[config.mk]
export PLATFORM = asap7
export DESIGN_NAME = overload_frame_tx
export DESIGN_NICKNAME = d
export VERILOG_FILES = /design/src/rtl/overload_frame_tx.sv
export SDC_FILE = /design/constraint.sdc
export NUM_CORES = 1
export LEC_CHECK = 0
export BUFFER_PORTS_ARGS = -buffer_cell BUFx2_ASAP7_75t_R
export CAP_MARGIN = 0
export CORE_UTILIZATION = 34
export CORNER = TC
export CTS_BUF_LIST = BUFx8_ASAP7_75t_R BUFx16f_ASAP7_75t_R
export DETAILED_ROUTE_END_ITERATION = 8
export GPL_TIMING_DRIVEN = 0
export PLACE_DENSITY = 0.52
export SYNTH_ARGS = -nofsm -noshare
export SYNTH_HDL_FRONTEND = slang
export SYNTH_SLANG_ARGS = --single-unit
[constraint.sdc]
# times in ps, capacitances in fF
create_clock -name clk -period 680 [get_ports clk]
set_input_delay 136 -clock clk [delete_from_list [all_inputs] [get_ports clk]]
set_output_delay 136 -clock clk [all_outputs]
set_load 10 [all_outputs]
[src/rtl/overload_frame_tx.sv]
// rtl/overload_frame_tx.sv - CAN overload frame transmitter driven by the interframe-space detector
//
// Sends a FLAG_BITS-long dominant overload flag, waits out any flag
// superposition from other nodes, then checks a DELIM_BITS-long recessive
// delimiter. At most MAX_OVERLOADS frames are sent between isStart pulses.
//
// Optional feature macro: OVERLOAD_STUCK_DETECT_EN
//   defined   - WAIT_REC gives up after MAX_SUPERPOS dominant bits (stuckError)
//   undefined - WAIT_REC waits for a recessive bit indefinitely, stuckError = 0
//
// Ports:
//   clk          in   system clock, rising edge
//   rst          in   synchronous active-high reset
//   samplePoint  in   one-clk strobe per bit time at the sample point
//   canRX        in   bus level (1 = recessive)
//   isOverload   in   overload request from the interframe-space detector
//   isStart      in   start of frame; clears the overload counter
//   canTX        out  transmit level (1 = recessive)
//   endOverload  out  high for one bit time after the delimiter completes
//   busy         out  high while a frame is in progress
//   bitError     out  one-clk pulse: flag bit read back recessive
//   formError    out  one-clk pulse: dominant bit inside the delimiter
//   stuckError   out  one-clk pulse: too many dominant bits after the flag

module overload_frame_tx #(
    parameter int unsigned FLAG_BITS     = 6,
    parameter int unsigned DELIM_BITS    = 8,
    parameter int unsigned MAX_OVERLOADS = 2,
    parameter int unsigned MAX_SUPERPOS  = 14
) (
    input  logic clk,
    input  logic rst,
    input  logic samplePoint,
    input  logic canRX,
    input  logic isOverload,
    input  logic isStart,
    output logic canTX,
    output logic endOverload,
    output logic busy,
    output logic bitError,
    output logic formError,
    output logic stuckError
);

    localparam int unsigned BIT_W = $clog2(DELIM_BITS + 1);
    localparam logic [BIT_W-1:0] FLAG_LAST  = BIT_W'(FLAG_BITS);
    localparam logic [BIT_W-1:0] DELIM_LAST = BIT_W'(DELIM_BITS);
    localparam logic [BIT_W-1:0] BIT_ONE    = BIT_W'(1);
    localparam logic [1:0]       OVL_MAX    = 2'(MAX_OVERLOADS);

    // The flag is counted in the same counter as the delimiter, and the
    // overload counter is two bits wide.
    if (FLAG_BITS < 1 || FLAG_BITS > DELIM_BITS || DELIM_BITS < 1 ||
        MAX_OVERLOADS < 1 || MAX_OVERLOADS > 3 || MAX_SUPERPOS < 1) begin : g_param_check
        $error("overload_frame_tx: unsupported parameter combination");
    end

    typedef enum logic [1:0] {
        IDLE,
        FLAG,
        WAIT_REC,
        DELIM
    } state_t;

    state_t           state;
    logic [BIT_W-1:0] bit_cnt;
    logic [BIT_W-1:0] bit_cnt_inc;
    logic [1:0]       ovl_cnt;
    logic             delim_done;

    assign bit_cnt_inc = bit_cnt + BIT_ONE;

    // Strobe on which the last delimiter bit is sampled recessive. With a
    // one-bit delimiter the first recessive bit in WAIT_REC already ends it.
    always_comb begin
        delim_done = 1'b0;
        if (samplePoint && canRX) begin
            if (state == WAIT_REC) begin
                delim_done = (DELIM_LAST == BIT_ONE);
            end else if (state == DELIM) begin
                delim_done = (bit_cnt_inc == DELIM_LAST);
            end
        end
    end

`ifdef OVERLOAD_STUCK_DETECT_EN
    localparam int unsigned DOM_W = $clog2(MAX_SUPERPOS + 1);
    localparam logic [DOM_W-1:0] DOM_LAST = DOM_W'(MAX_SUPERPOS);
    localparam logic [DOM_W-1:0] DOM_ONE  = DOM_W'(1);

    logic [DOM_W-1:0] dom_cnt;
    logic [DOM_W-1:0] dom_cnt_inc;

    assign dom_cnt_inc = dom_cnt + DOM_ONE;
`else
    assign stuckError = 1'b0;
`endif

    always_ff @(posedge clk) begin
        if (rst) begin
            state       <= IDLE;
            canTX       <= 1'b1;
            endOverload <= 1'b0;
            busy        <= 1'b0;
            bitError    <= 1'b0;
            formError   <= 1'b0;
            bit_cnt     <= '0;
            ovl_cnt     <= 2'd0;
`ifdef OVERLOAD_STUCK_DETECT_EN
            stuckError  <= 1'b0;
            dom_cnt     <= '0;
`endif
        end else begin
            bitError  <= 1'b0;
            formError <= 1'b0;
`ifdef OVERLOAD_STUCK_DETECT_EN
            stuckError <= 1'b0;
`endif
            if (samplePoint) begin
                // endOverload only ever rises in IDLE, so every strobe
                // clears it; a request on that strobe is still accepted.
                endOverload <= 1'b0;
                unique case (state)
                    IDLE: begin
                        canTX <= 1'b1;
                        if (isOverload && (ovl_cnt < OVL_MAX)) begin
                            state   <= FLAG;
                            busy    <= 1'b1;
                            canTX   <= 1'b0;
                            bit_cnt <= '0;
                        end
                    end
                    FLAG: begin
                        if (canRX) begin
                            bitError <= 1'b1;
                            canTX    <= 1'b1;
                            busy     <= 1'b0;
                            state    <= IDLE;
                        end else begin
                            bit_cnt <= bit_cnt_inc;
                            if (bit_cnt_inc == FLAG_LAST) begin
                                canTX <= 1'b1;
                                state <= WAIT_REC;
`ifdef OVERLOAD_STUCK_DETECT_EN
                                dom_cnt <= '0;
`endif
                            end
                        end
                    end
                    WAIT_REC: begin
                        canTX <= 1'b1;
                        if (canRX) begin
                            // First recessive bit is delimiter bit 1.
                            bit_cnt <= BIT_ONE;
                            if (delim_done) begin
                                endOverload <= 1'b1;
                                busy        <= 1'b0;
                                state       <= IDLE;
                            end else begin
                                state <= DELIM;
                            end
                        end else begin
`ifdef OVERLOAD_STUCK_DETECT_EN
                            if (dom_cnt_inc == DOM_LAST) begin
                                stuckError <= 1'b1;
                                busy       <= 1'b0;
                                state      <= IDLE;
                            end
                            if (dom_cnt < DOM_LAST) begin
                                dom_cnt <= dom_cnt_inc;
                            end
`endif
                        end
                    end
                    DELIM: begin
                        canTX <= 1'b1;
                        if (!canRX) begin
                            formError <= 1'b1;
                            busy      <= 1'b0;
                            state     <= IDLE;
                        end else begin
                            bit_cnt <= bit_cnt_inc;
                            if (delim_done) begin
                                endOverload <= 1'b1;
                                busy        <= 1'b0;
                                state       <= IDLE;
                            end
                        end
                    end
                    default: begin
                        canTX <= 1'b1;
                        busy  <= 1'b0;
                        state <= IDLE;
                    end
                endcase
            end

            // isStart is checked last so it wins over a completing frame.
            if (isStart) begin
                ovl_cnt <= 2'd0;
            end else if (delim_done && (ovl_cnt < OVL_MAX)) begin
                ovl_cnt <= ovl_cnt + 2'd1;
            end
        end
    end

endmodule

## Word-level counts from Yosys, hierarchy flattened

Index checks and enable logic that the tools add are counted.

| word-level totals | value |
|---|---|
| output and inout bits | 6 |
| memories | 0 |
| memory bits (writable) | 0 |
| bits in registers | 13 |
| bits in latches | 0 |
| bits in read-only memories | 0 |

| operators by class | value |
|---|---|
| div/mod/pow operators | 0 |
| magnitude comparators | 1 |
| bitwise operators | 3 |
| add/sub/neg operators | 2 |
| reductions and logical operators | 12 |
| muxes and demuxes | 31 |
| multipliers | 0 |
| equality and inequality tests | 12 |
| shift-type cells | 0 |

Operators by type and width:

| kind | number |
|---|---|
| 1-bit two-way mux | 16 |
| 4-bit two-way mux | 4 |
| 4-bit one-hot mux with 4 select lines | 1 |
| 2-bit two-way mux | 7 |
| 2-bit inequality test, second input constant | 5 |
| 5-bit AND reduction | 2 |
| 2-bit one-hot mux with 4 select lines | 1 |
| 3-bit inequality test, second input constant | 2 |
| 3-bit OR reduction | 2 |
| 4-bit by 1-bit adder with 4-bit output, second input constant | 1 |
| 2-bit == test, second input constant | 2 |
| 4-bit by 3-bit == test with 1-bit output, second input constant | 1 |
| 4-bit == test, second input constant | 1 |
| 1-bit one-hot mux with 4 select lines | 1 |
| 4-bit AND reduction | 1 |
| 2-bit OR reduction | 2 |
| 1-bit logical AND | 3 |
| 1-bit inverter | 3 |
| 1-bit one-hot mux with 3 select lines | 1 |
| 2-bit by 1-bit adder with 2-bit output, second input constant | 1 |
| 2-bit by 1-bit == test with 1-bit output, second input constant | 1 |
| 2-bit logical NOT | 1 |
| 2-bit less-than comparator, second input constant | 1 |
| 2-bit AND reduction | 1 |

## Depth between registers and ports, before layout

Gate-level depths: netlist (run 1).

| depth | value |
|---|---|
| word-level depth | 8 |
| mapped depth | 6 |
| depth with buffers taken out | 5 |

## Least setup slack after synthesis (run 1)

OpenSTA, ideal clock, no wires.

| timing | value |
|---|---|
| path type | input to register |
| from | input port samplePoint |
| to | register ovl_cnt[0] |
| data required time | 659.7 ps |
| buffers on the path | 0 |
| setup slack | 352.9 ps |
| stages | 5 |
| setup time | 20.3 ps |
| data arrival time | 306.8 ps |
| cells stage by stage | INVx2 -> OR5x1 -> OR5x1 -> XOR2x2 -> AND3x2 |

| on the way | value |
|---|---|
| word-level cells in the longest chain between the ends | 3 |

Ends and longest elaborated chain:

| element | RTL line | source |
|---|---|---|
| start, declared | 33 | `input logic samplePoint,` |
| 1-bit logical AND | 77 | `if (samplePoint && canRX) begin` |
| 1-bit two-way mux | 77 |  |
| 1-bit logical AND | 201 | `end else if (delim_done && (ovl_cnt < OVL_MAX)) begin` |
| end signal, assigned | 202 | `ovl_cnt <= ovl_cnt + 2'd1;` |
| end, declared | 68 | `logic [1:0] ovl_cnt;` |

No other way between the ends.
A chain may end at the register's enable or synchronous reset.

## Worst setup path in the final report (run 1)

Same ends and word-level chain as after synthesis.

==> reports/metrics.csv, run 1 <==
metric,value,unit
synth_top_area_share,36.6,%
setup_violations,0,
worst_slew_pin_slew,70.7,ps
globalplace.congestion,0.465,
start_kind,input port,
clk_latency,43,ps
synth_top_area_cell,DFFHQNx1,
htreeDepth,1,
hpwl,135,um
syn_area,10.4,sq um
finalSetupTns,0,ps
arrival,355,ps
synth_seq_cells,13,
yosysSeqAreaShare,36.6,%
ys_types,25,
die_w,7.52,um
drc,0,
fin_cells,139,
dp_cells,135,
most-common-layout-cells,"16 x INVx1, 13 x DFFHQNx1, 12 x BUFx2, 7 x OA21x2, 6 x AND3x1",
postCtsHoldBufs,0,
via_per_inst,5.71,
postSynthNetCount,92,
cts_made_buffers,3,
grtUsageTotal,4.25,%
criticalPathCategory,input port to flip-flop,
critPathMaxFanout,7,
clkTransAtPathRegs,13,ps
clockRootBuffer,BUFx8,
drt_iter0_drc,0,
r2r_slack,415,ps
rsz0062_at_grt,false,
end_kind,flip-flop,
rows,20,
vias,794,
synthTopCellsByArea,"DFFHQNx1 37%, OA21x2 6.9%, INVx1 6.8%, OAI21x1 5.6%, AND3x1 5.1%",
ir_drop,1.76,mV
initial_core_util,35.1,%
max_cap_violations,0,
grt_start_max_net_pins,11,
wl_per_cell,1.29,um
cts_resized,0,
cts_sinks,13,
yosys_warnings,1,
synthCells,86,
syn_avg_cell_area,0.120,sq um
grt_pass1_vias,743,
final_hold_viol_count,0,
min_path_type,flip-flop to flip-flop,
nets,106,
worstPathRequired,712,ps
pwr_density_cell,4530,nW/um^2
period_share,47.5,%
drive_gt1_share,30.3,%
ios,12,
first_pass_iters,1,
setup_slack,357,ps
grt_pass1_wl,303,um
die_y,7.52,um
core,29.5,sq um
post_cts.repair.setup_buffers,0,
clk_path_buf_depth,2,
port-buffer-count,9,
pre_cts_slack,307,ps
layout_commonest_cell,INVx1,
min_period,323,ps
maxClockFrequency,3.09,GHz
relSlewSlack,77.9,%
syn2layout_area_growth,23.2,%
ant_nets,0,
dieArea,56.5,sq um
cts_tree,built,
wl,180,um
skew,1.42,ps
slew_violations,0,
grt.overflow.total,0,
n_antenna_cell,0,
fillers,168,
p_leak,10.5,nW
status,finished clean,
==> where the power goes <==
part	total, mW	internal (mW)	switching (mW)
sequential	0.0245	0.0238	0.000642
clock	0.0238	0.0153	0.00848
combinational	0.00951	0.00334	0.00616
==> metal layers <==
metal | vias up | global-route usage [%] | wire length (um)
M1 | 324 | - | -
M2 | 424 | 8.41 | 70
M3 | 31 | 7.92 | 87
M4 | 15 | 1.73 | 12
M5 | 0 | 2.94 | 10
M6 | 0 | 0 | 0
M7 | - | 0 | 0
==> state kept, by name, summed over array words and instances (netlist names) <==
| name | cells |
|---|---|
| canTX | 1 |
| state | 2 |
| endOverload | 1 |
| ovl_cnt | 2 |
| formError | 1 |
| busy | 1 |
| bit_cnt | 4 |
| bitError | 1 |
==> path summary, 6_finish.rpt <==
kind | from | to | cells after the start
hold reg to reg | canTX | canTX | 2
setup reg to reg | bit_cnt[3] | ovl_cnt[0] | 5
setup / recovery | samplePoint | ovl_cnt[0] | 6
hold / removal | canTX | canTX | 2
==> per-stage QoR <==
stage	utilization, %	total power [mW]	instance area (sq um)	hold WS, ps
floorplan	-	0.0327	10.4	63.2
global placement	41.3	0.0346	12.2	65.0
detailed placement	41.3	0.0346	12.2	65.9
CTS	43.3	0.0582	12.8	66.2
global route	43.3	0.0593	12.8	69.5
finish	43.3	0.0578	12.8	65.4
==> worst max-delay path, cell delays in order <==
cell	delay [ps]
BUFx2	26
INVx2	17
OR5x1	59
OR5x1	53
XOR2x2	35
AND3x2	27
==> cell usage after synthesis <==
| cell type | count |
|---|---|
| AOI21x1 | 1 |
| AO32x1 | 1 |
| OA21x2 | 7 |
| NOR3x1 | 1 |
| BUFx3 | 1 |
| INVx1 | 16 |
| AOI211x1 | 1 |
| OR5x1 | 4 |
| TIELOx1 | 1 |
| XOR2x2 | 2 |
| AND5x1 | 1 |
| AO21x1 | 3 |
| BUFx2 | 3 |
| AND3x1 | 6 |
| AND4x1 | 3 |
| AND3x2 | 1 |
| NAND2x1 | 3 |
| DFFHQNx1 | 13 |
| NOR2x1 | 3 |
| OR4x1 | 3 |
| OA211x2 | 2 |
| NAND3x1 | 1 |
| OR3x1 | 3 |
| OAI21x1 | 5 |
| INVx2 | 1 |
==> cells by family (layout without fill, tap and decap cells) <==
group / count (synthesis) / count (layout) / share of synthesized area (%)
AOI/OAI and AO/OA: 20 / 20 / 21.3
xor gates and xnor gates: 2 / 2 / 3.10
buffers and inverters: 21 / 34 / 10.3
DFF: 13 / 13 / 36.6
other: 1 / 1 / 0.423
and+or+nand+nor: 29 / 29 / 28.3
==> layout make-up <==
| cell class | count | area, sq um | share of cell area [%] |
|---|---|---|---|
| plain buffers | 4 | 0.306 | 2.40 |
| clock buffers | 3 | 0.525 | 4.11 |
| clock inverters | 1 | 0.0583 | 0.457 |
| inverters | 17 | 0.758 | 5.94 |
| multi-input cells | 51 | 5.45 | 42.7 |
| flip-flops and latches | 13 | 3.79 | 29.7 |
| well taps | 40 | 1.17 | 9.14 |
| tie cells | 1 | 0.0437 | 0.343 |
| repair buffers | 9 | 0.656 | 5.14 |
(Power assumes the default switching activity.)
==> inputs of run 2 (changes only) <==
- PLACE_DENSITY: 0.52 -> 0.54
- clock period: 680 -> 292 ps (I/O delays scaled with it)
==> reports/metrics.csv, run 2 (synthesized netlist as in run 1, its figures left out) <==
metric,value,unit,change
status,finished clean,,unchanged
p_leak,10.5,nW,about the same
skew,1.40,ps,was 1.42 ps
placed_area,12.2,sq um,unchanged
min_period,263,ps,
critical_path.slowest_cell,OR5x1,,unchanged
most-common-layout-cells,"17 x INVx1, 13 x DFFHQNx1, 12 x BUFx2, 7 x OA21x2, 6 x AND3x1",,"was 16 x INVx1, 13 x DFFHQNx1, 12 x BUFx2, 7 x OA21x2, 6 x AND3x1"
setup_violations,0,,unchanged
dieArea,56.5,sq um,unchanged
reg_top3,"bit_cnt: 4 flops, ovl_cnt: 2 flops, state: 2 flops",,unchanged
via_per_inst,5.52,,was 5.71
drt_iter0_drc,8,,was 0
start_kind,flip-flop,,was input port
cp.buffers_inverters,1,,was 2
cts_resized,0,,unchanged
pwr_density_cell,10500,nW/um^2,was 4530 nW/um^2
crit_top_cell,OR5x1,,unchanged
slew_violations,0,,unchanged
dp_cells,135,,unchanged
postCtsHoldBufs,0,,unchanged
cpLargestDelayFamily,simple AND/OR/NAND/NOR gates,,unchanged
regMostFlops,bit_cnt,,unchanged
rows,20,,unchanged
grt_start_max_net_pins,11,,unchanged
grt.overflow.total,0,,unchanged
cts_tree,built,,unchanged
first_pass_iters,3,,was 1
m4_length,10,um,was 12 um
grt_pass1_wl,307,um,was 303 um
htreeDepth,1,,unchanged
hpwl,134,um,was 135 um
slowest_delay,60,ps,was 59 ps
ios,12,,unchanged
die_y,7.52,um,unchanged
period_share,90.1,%,
arrival,296,ps,was 355 ps
finalInstanceArea,12.7,sq um,was 12.8 sq um
clk_path_buf_depth,2,,unchanged
grt_pass1_vias,765,,was 743
maxClockFrequency,3.80,GHz,
core,29.5,sq um,unchanged
worst_slew_pin_slew,70.0,ps,was 70.7 ps
critPathMaxFanout,4,,was 7
min_path_type,input port to flip-flop,,was flip-flop to flip-flop
globalplace.congestion,0.463,,was 0.465
nets,106,,unchanged
fin_cells,139,,unchanged
clkTransAtPathRegs,13,ps,about the same
port-buffer-count,9,,unchanged
final_hold_viol_count,0,,unchanged
relSlewSlack,78.1,%,was 77.9%
largest_register_ff_count,4,,unchanged
path_cells,INVx1 -> OR5x1 -> OR5x1 -> XOR2x2 -> AND3x2,,was BUFx2 -> INVx2 -> OR5x1 -> OR5x1 -> XOR2x2 -> AND3x2
layout_commonest_cell,INVx1,,unchanged
max_cap_violations,0,,unchanged
syn2layout_area_growth,23.1,%,was 23.2%
cts_sinks,13,,unchanged
vias,767,,was 794
initial_core_util,35.1,%,unchanged
end_kind,flip-flop,,unchanged
wl_per_cell,1.29,um,about the same
die_w,7.52,um,unchanged
clockRootBuffer,BUFx8,,unchanged
drive_gt1_share,29.3,%,was 30.3%
rsz0062_at_grt,false,,unchanged
wl,179,um,was 180 um
n_antenna_cell,0,,unchanged
post_cts.repair.setup_buffers,0,,unchanged
criticalPathCategory,flip-flop to flip-flop,,was input port to flip-flop
ant_nets,0,,unchanged
drc,0,,unchanged
clk_latency,43,ps,about the same
grtUsageTotal,4.21,%,was 4.25%
cts_made_buffers,3,,unchanged
m3RoutedLength,84,um,was 87 um
drt-m2-wl,72,um,was 70 um
worstPathRequired,325,ps,was 712 ps
fin_util,43.3,%,about the same
ir_drop,3.84,mV,was 1.76 mV
## run 2: path summary, 6_finish.rpt
check | startpoint | end | slack (ps) | cells after the start
setup / recovery | bit_cnt[3] | ovl_cnt[0] | 29 | 5
hold / removal | isStart | ovl_cnt[1] | 32 | 2
setup reg to reg | bit_cnt[3] | ovl_cnt[0] | 29 | 5
hold reg to reg | canTX | canTX | 66 | 2
## run 2: final cells by class
class                           instances  area, sq um
Clock buffer                            3        0.525
Fill cell                             162         16.7
Buffer                                  4        0.306
Timing Repair Buffer                    9        0.656
Multi-Input combinational cell         51         5.45
Inverter                               17        0.758
Sequential cell                        13         3.79
Tap cell                               40         1.17
Tie cell                                1       0.0437
Clock inverter                          1       0.0437
## run 2: layer usage
layer / up-vias / share of wire (%) / track usage (%)
M6: 0 / 0 / 0
M2: 404 / 40 / 8.27
M7: - / 0 / 0
M5: 0 / 6.1 / 2.86
M3: 27 / 47 / 8.14
M4: 12 / 5.6 / 1.44
M1: 324 / - / -
## run 2: metrics by stage
stage                     TNS [ps]  total power, mW  hold slack, ps  setup WS, ps
after floorplan                  0           0.0762            53.1          34.0
after global placement       -4.65           0.0806            65.5         -4.65
after detailed placement     -2.67           0.0805            65.8         -2.67
after CTS                        0            0.135            31.6          29.6
after global routing             0            0.138            32.6          22.0
final                            0            0.133            31.6          29.0
## run 2: worst register-to-register path: stages, from the launching register on
cell and delay, ps:
DFFHQNx1 57, INVx1 19, OR5x1 60, OR5x1 53, XOR2x2 36, AND3x2 27
## run 2: power breakdown
group | switching [mW] | internal [mW] | total, mW
clock | 0.0188 | 0.0354 | 0.0542
combinational | 0.0144 | 0.00779 | 0.0222
sequential | 0.00150 | 0.0555 | 0.0570
==> inputs of run 3 (changes only) <==
- BUFFER_PORTS_ARGS: -buffer_cell BUFx2_ASAP7_75t_R -> -buffer_cell BUFx4_ASAP7_75t_R
- CORE_UTILIZATION: 34 -> 39
- GPL_TIMING_DRIVEN: 0 -> unset
- PLACE_DENSITY: 0.54 -> 0.6
==> reports/metrics.csv, run 3 (synthesized netlist as in run 1, its figures left out) <==
metric,value,unit,change
min_period,260,ps,was 263 ps
max_cap_violations,0,,unchanged
rows,18,,was 20
critPathMaxFanout,4,,unchanged
wl_per_cell,1.36,um,was 1.29 um
seqPwrFrac,41.1,%,was 42.7%
period_share,89.0,%,was 90.1%
swShare,26.2,%,was 26.0%
slew_violations,0,,unchanged
vias,787,,was 767
largest_register_ff_count,4,,unchanged
die_w,7.15,um,was 7.52 um
clockRootBuffer,BUFx8,,unchanged
initial_core_util,42.0,%,was 35.1%
skew,1.38,ps,was 1.40 ps
grt_pass1_vias,766,,was 765
ant_nets,0,,unchanged
layout_commonest_cell,INVx1,,unchanged
clk_path_buf_depth,2,,unchanged
ios,12,,unchanged
min_path_type,input port to flip-flop,,unchanged
hpwl,144,um,was 134 um
drc,0,,unchanged
ir_drop,4.30,mV,was 3.84 mV
clockPowerShare,40.5,%,was 40.7%
n_antenna_cell,0,,unchanged
p_leak,11.5,nW,was 10.5 nW
drt_iter0_drc,3,,was 8
post_cts.repair.setup_buffers,0,,unchanged
via_per_inst,5.74,,was 5.52
grt_start_max_net_pins,13,,was 11
nets,108,,was 106
regMostFlops,bit_cnt,,unchanged
criticalPathCategory,flip-flop to flip-flop,,unchanged
grtUsageTotal,4.95,%,was 4.21%
reg_top3,"bit_cnt: 4 flops, ovl_cnt: 2 flops, state: 2 flops",,unchanged
clkTransAtPathRegs,13,ps,about the same
first_pass_iters,2,,was 3
syn2layout_area_growth,26.9,%,was 23.1%
postCtsHoldBufs,0,,unchanged
dieArea,51.1,sq um,was 56.5 sq um
final_hold_viol_count,0,,unchanged
wl,187,um,was 179 um
arrival,293,ps,was 296 ps
comb_power_share,18.4,%,was 16.6%
finalSetupTns,0,ps,unchanged
cts_sinks,13,,unchanged
pwr_density_cell,10400,nW/um^2,"was 10,500 nW/um^2"
core,24.7,sq um,was 29.5 sq um
power.total,0.137,mW,was 0.133 mW
maxClockFrequency,3.85,GHz,was 3.80 GHz
most-common-layout-cells,"16 x INVx1, 13 x DFFHQNx1, 10 x BUFx4, 7 x OA21x2, 6 x AND3x1",,"was 17 x INVx1, 13 x DFFHQNx1, 12 x BUFx2, 7 x OA21x2, 6 x AND3x1"
htreeDepth,1,,unchanged
grt.overflow.total,0,,unchanged
end_kind,flip-flop,,unchanged
worst_slew_pin_slew,71.3,ps,was 70.0 ps
drive_gt1_share,31.7,%,was 29.3%
globalplace.congestion,0.472,,was 0.463
netSwitchingPower,0.0359,mW,was 0.0347 mW
port-buffer-count,10,,was 9
grt_pass1_wl,320,um,was 307 um
status,finished clean,,unchanged
die_y,7.15,um,was 7.52 um
clk_latency,43,ps,about the same
cts_tree,built,,unchanged
intPower,0.101,mW,was 0.0987 mW
rsz0062_at_grt,false,,unchanged
setup_violations,0,,unchanged
cts_resized,0,,unchanged
worstPathRequired,325,ps,about the same
start_kind,flip-flop,,unchanged
cts_made_buffers,3,,unchanged
relSlewSlack,77.7,%,was 78.1%
## run 3: layout make-up
| type | instances | area [sq um] |
|---|---|---|
| fill | 140 | 11.5 |
| inverter | 17 | 0.758 |
| sequential | 13 | 3.79 |
| timing repair buffer | 15 | 1.46 |
| tap | 36 | 1.05 |
| multi-input combinational | 51 | 5.45 |
| clock inverter | 1 | 0.0583 |
| tie | 1 | 0.0437 |
| clock buffer | 3 | 0.525 |
## run 3: metrics by stage
stage | utilization (%) | setup WS (ps) | area [sq um] | instances | hold slack (ps)
2_1_floorplan | - | 34.0 | 10.4 | 86 | 53.1
3_3_place_gp | 50.9 | 17.8 | 12.6 | 133 | 66.4
3_5_place_dp | 50.9 | 16.9 | 12.6 | 133 | 65.7
4_1_cts | 53.3 | 33.4 | 13.1 | 137 | 34.1
5_1_grt | 53.3 | 25.2 | 13.1 | 137 | 34.4
6_report | 53.3 | 32.0 | 13.1 | 137 | 34.1
## run 3: power by group through the flow
stage          Sequential (mW)  Clock, mW  Combinational [mW]
6_report                0.0563     0.0554              0.0252
2_1_floorplan           0.0582          0              0.0180
5_1_grt                 0.0563     0.0579              0.0263
3_3_place_gp            0.0577          0              0.0253
4_1_cts                 0.0563     0.0558              0.0253
3_5_place_dp            0.0577          0              0.0252
## run 3: layer usage
metal,vias to the layer above,wire (um),GRT usage (%)
M1,328,-,-
M2,412,77,10.1
M3,35,83,9.25
M4,12,15,2.23
M5,0,10,2.79
M6,0,0,0
M7,-,0,0
## run 3: critical path, cell delays in order (launching register included)
cell      delay [ps]
DFFHQNx1          56
INVx1             19
OR5x1             59
OR5x1             52
XOR2x2            35
AND3x2            27
## run 3: path summary, 6_finish.rpt
path	depth (start not counted)	slack [ps]	endpoint	start
setup / recovery	5	32	ovl_cnt[0]	bit_cnt[3]
hold reg to reg	2	66	canTX	canTX
hold / removal	2	34	state[1]	rst
setup reg to reg	5	32	ovl_cnt[0]	bit_cnt[3]
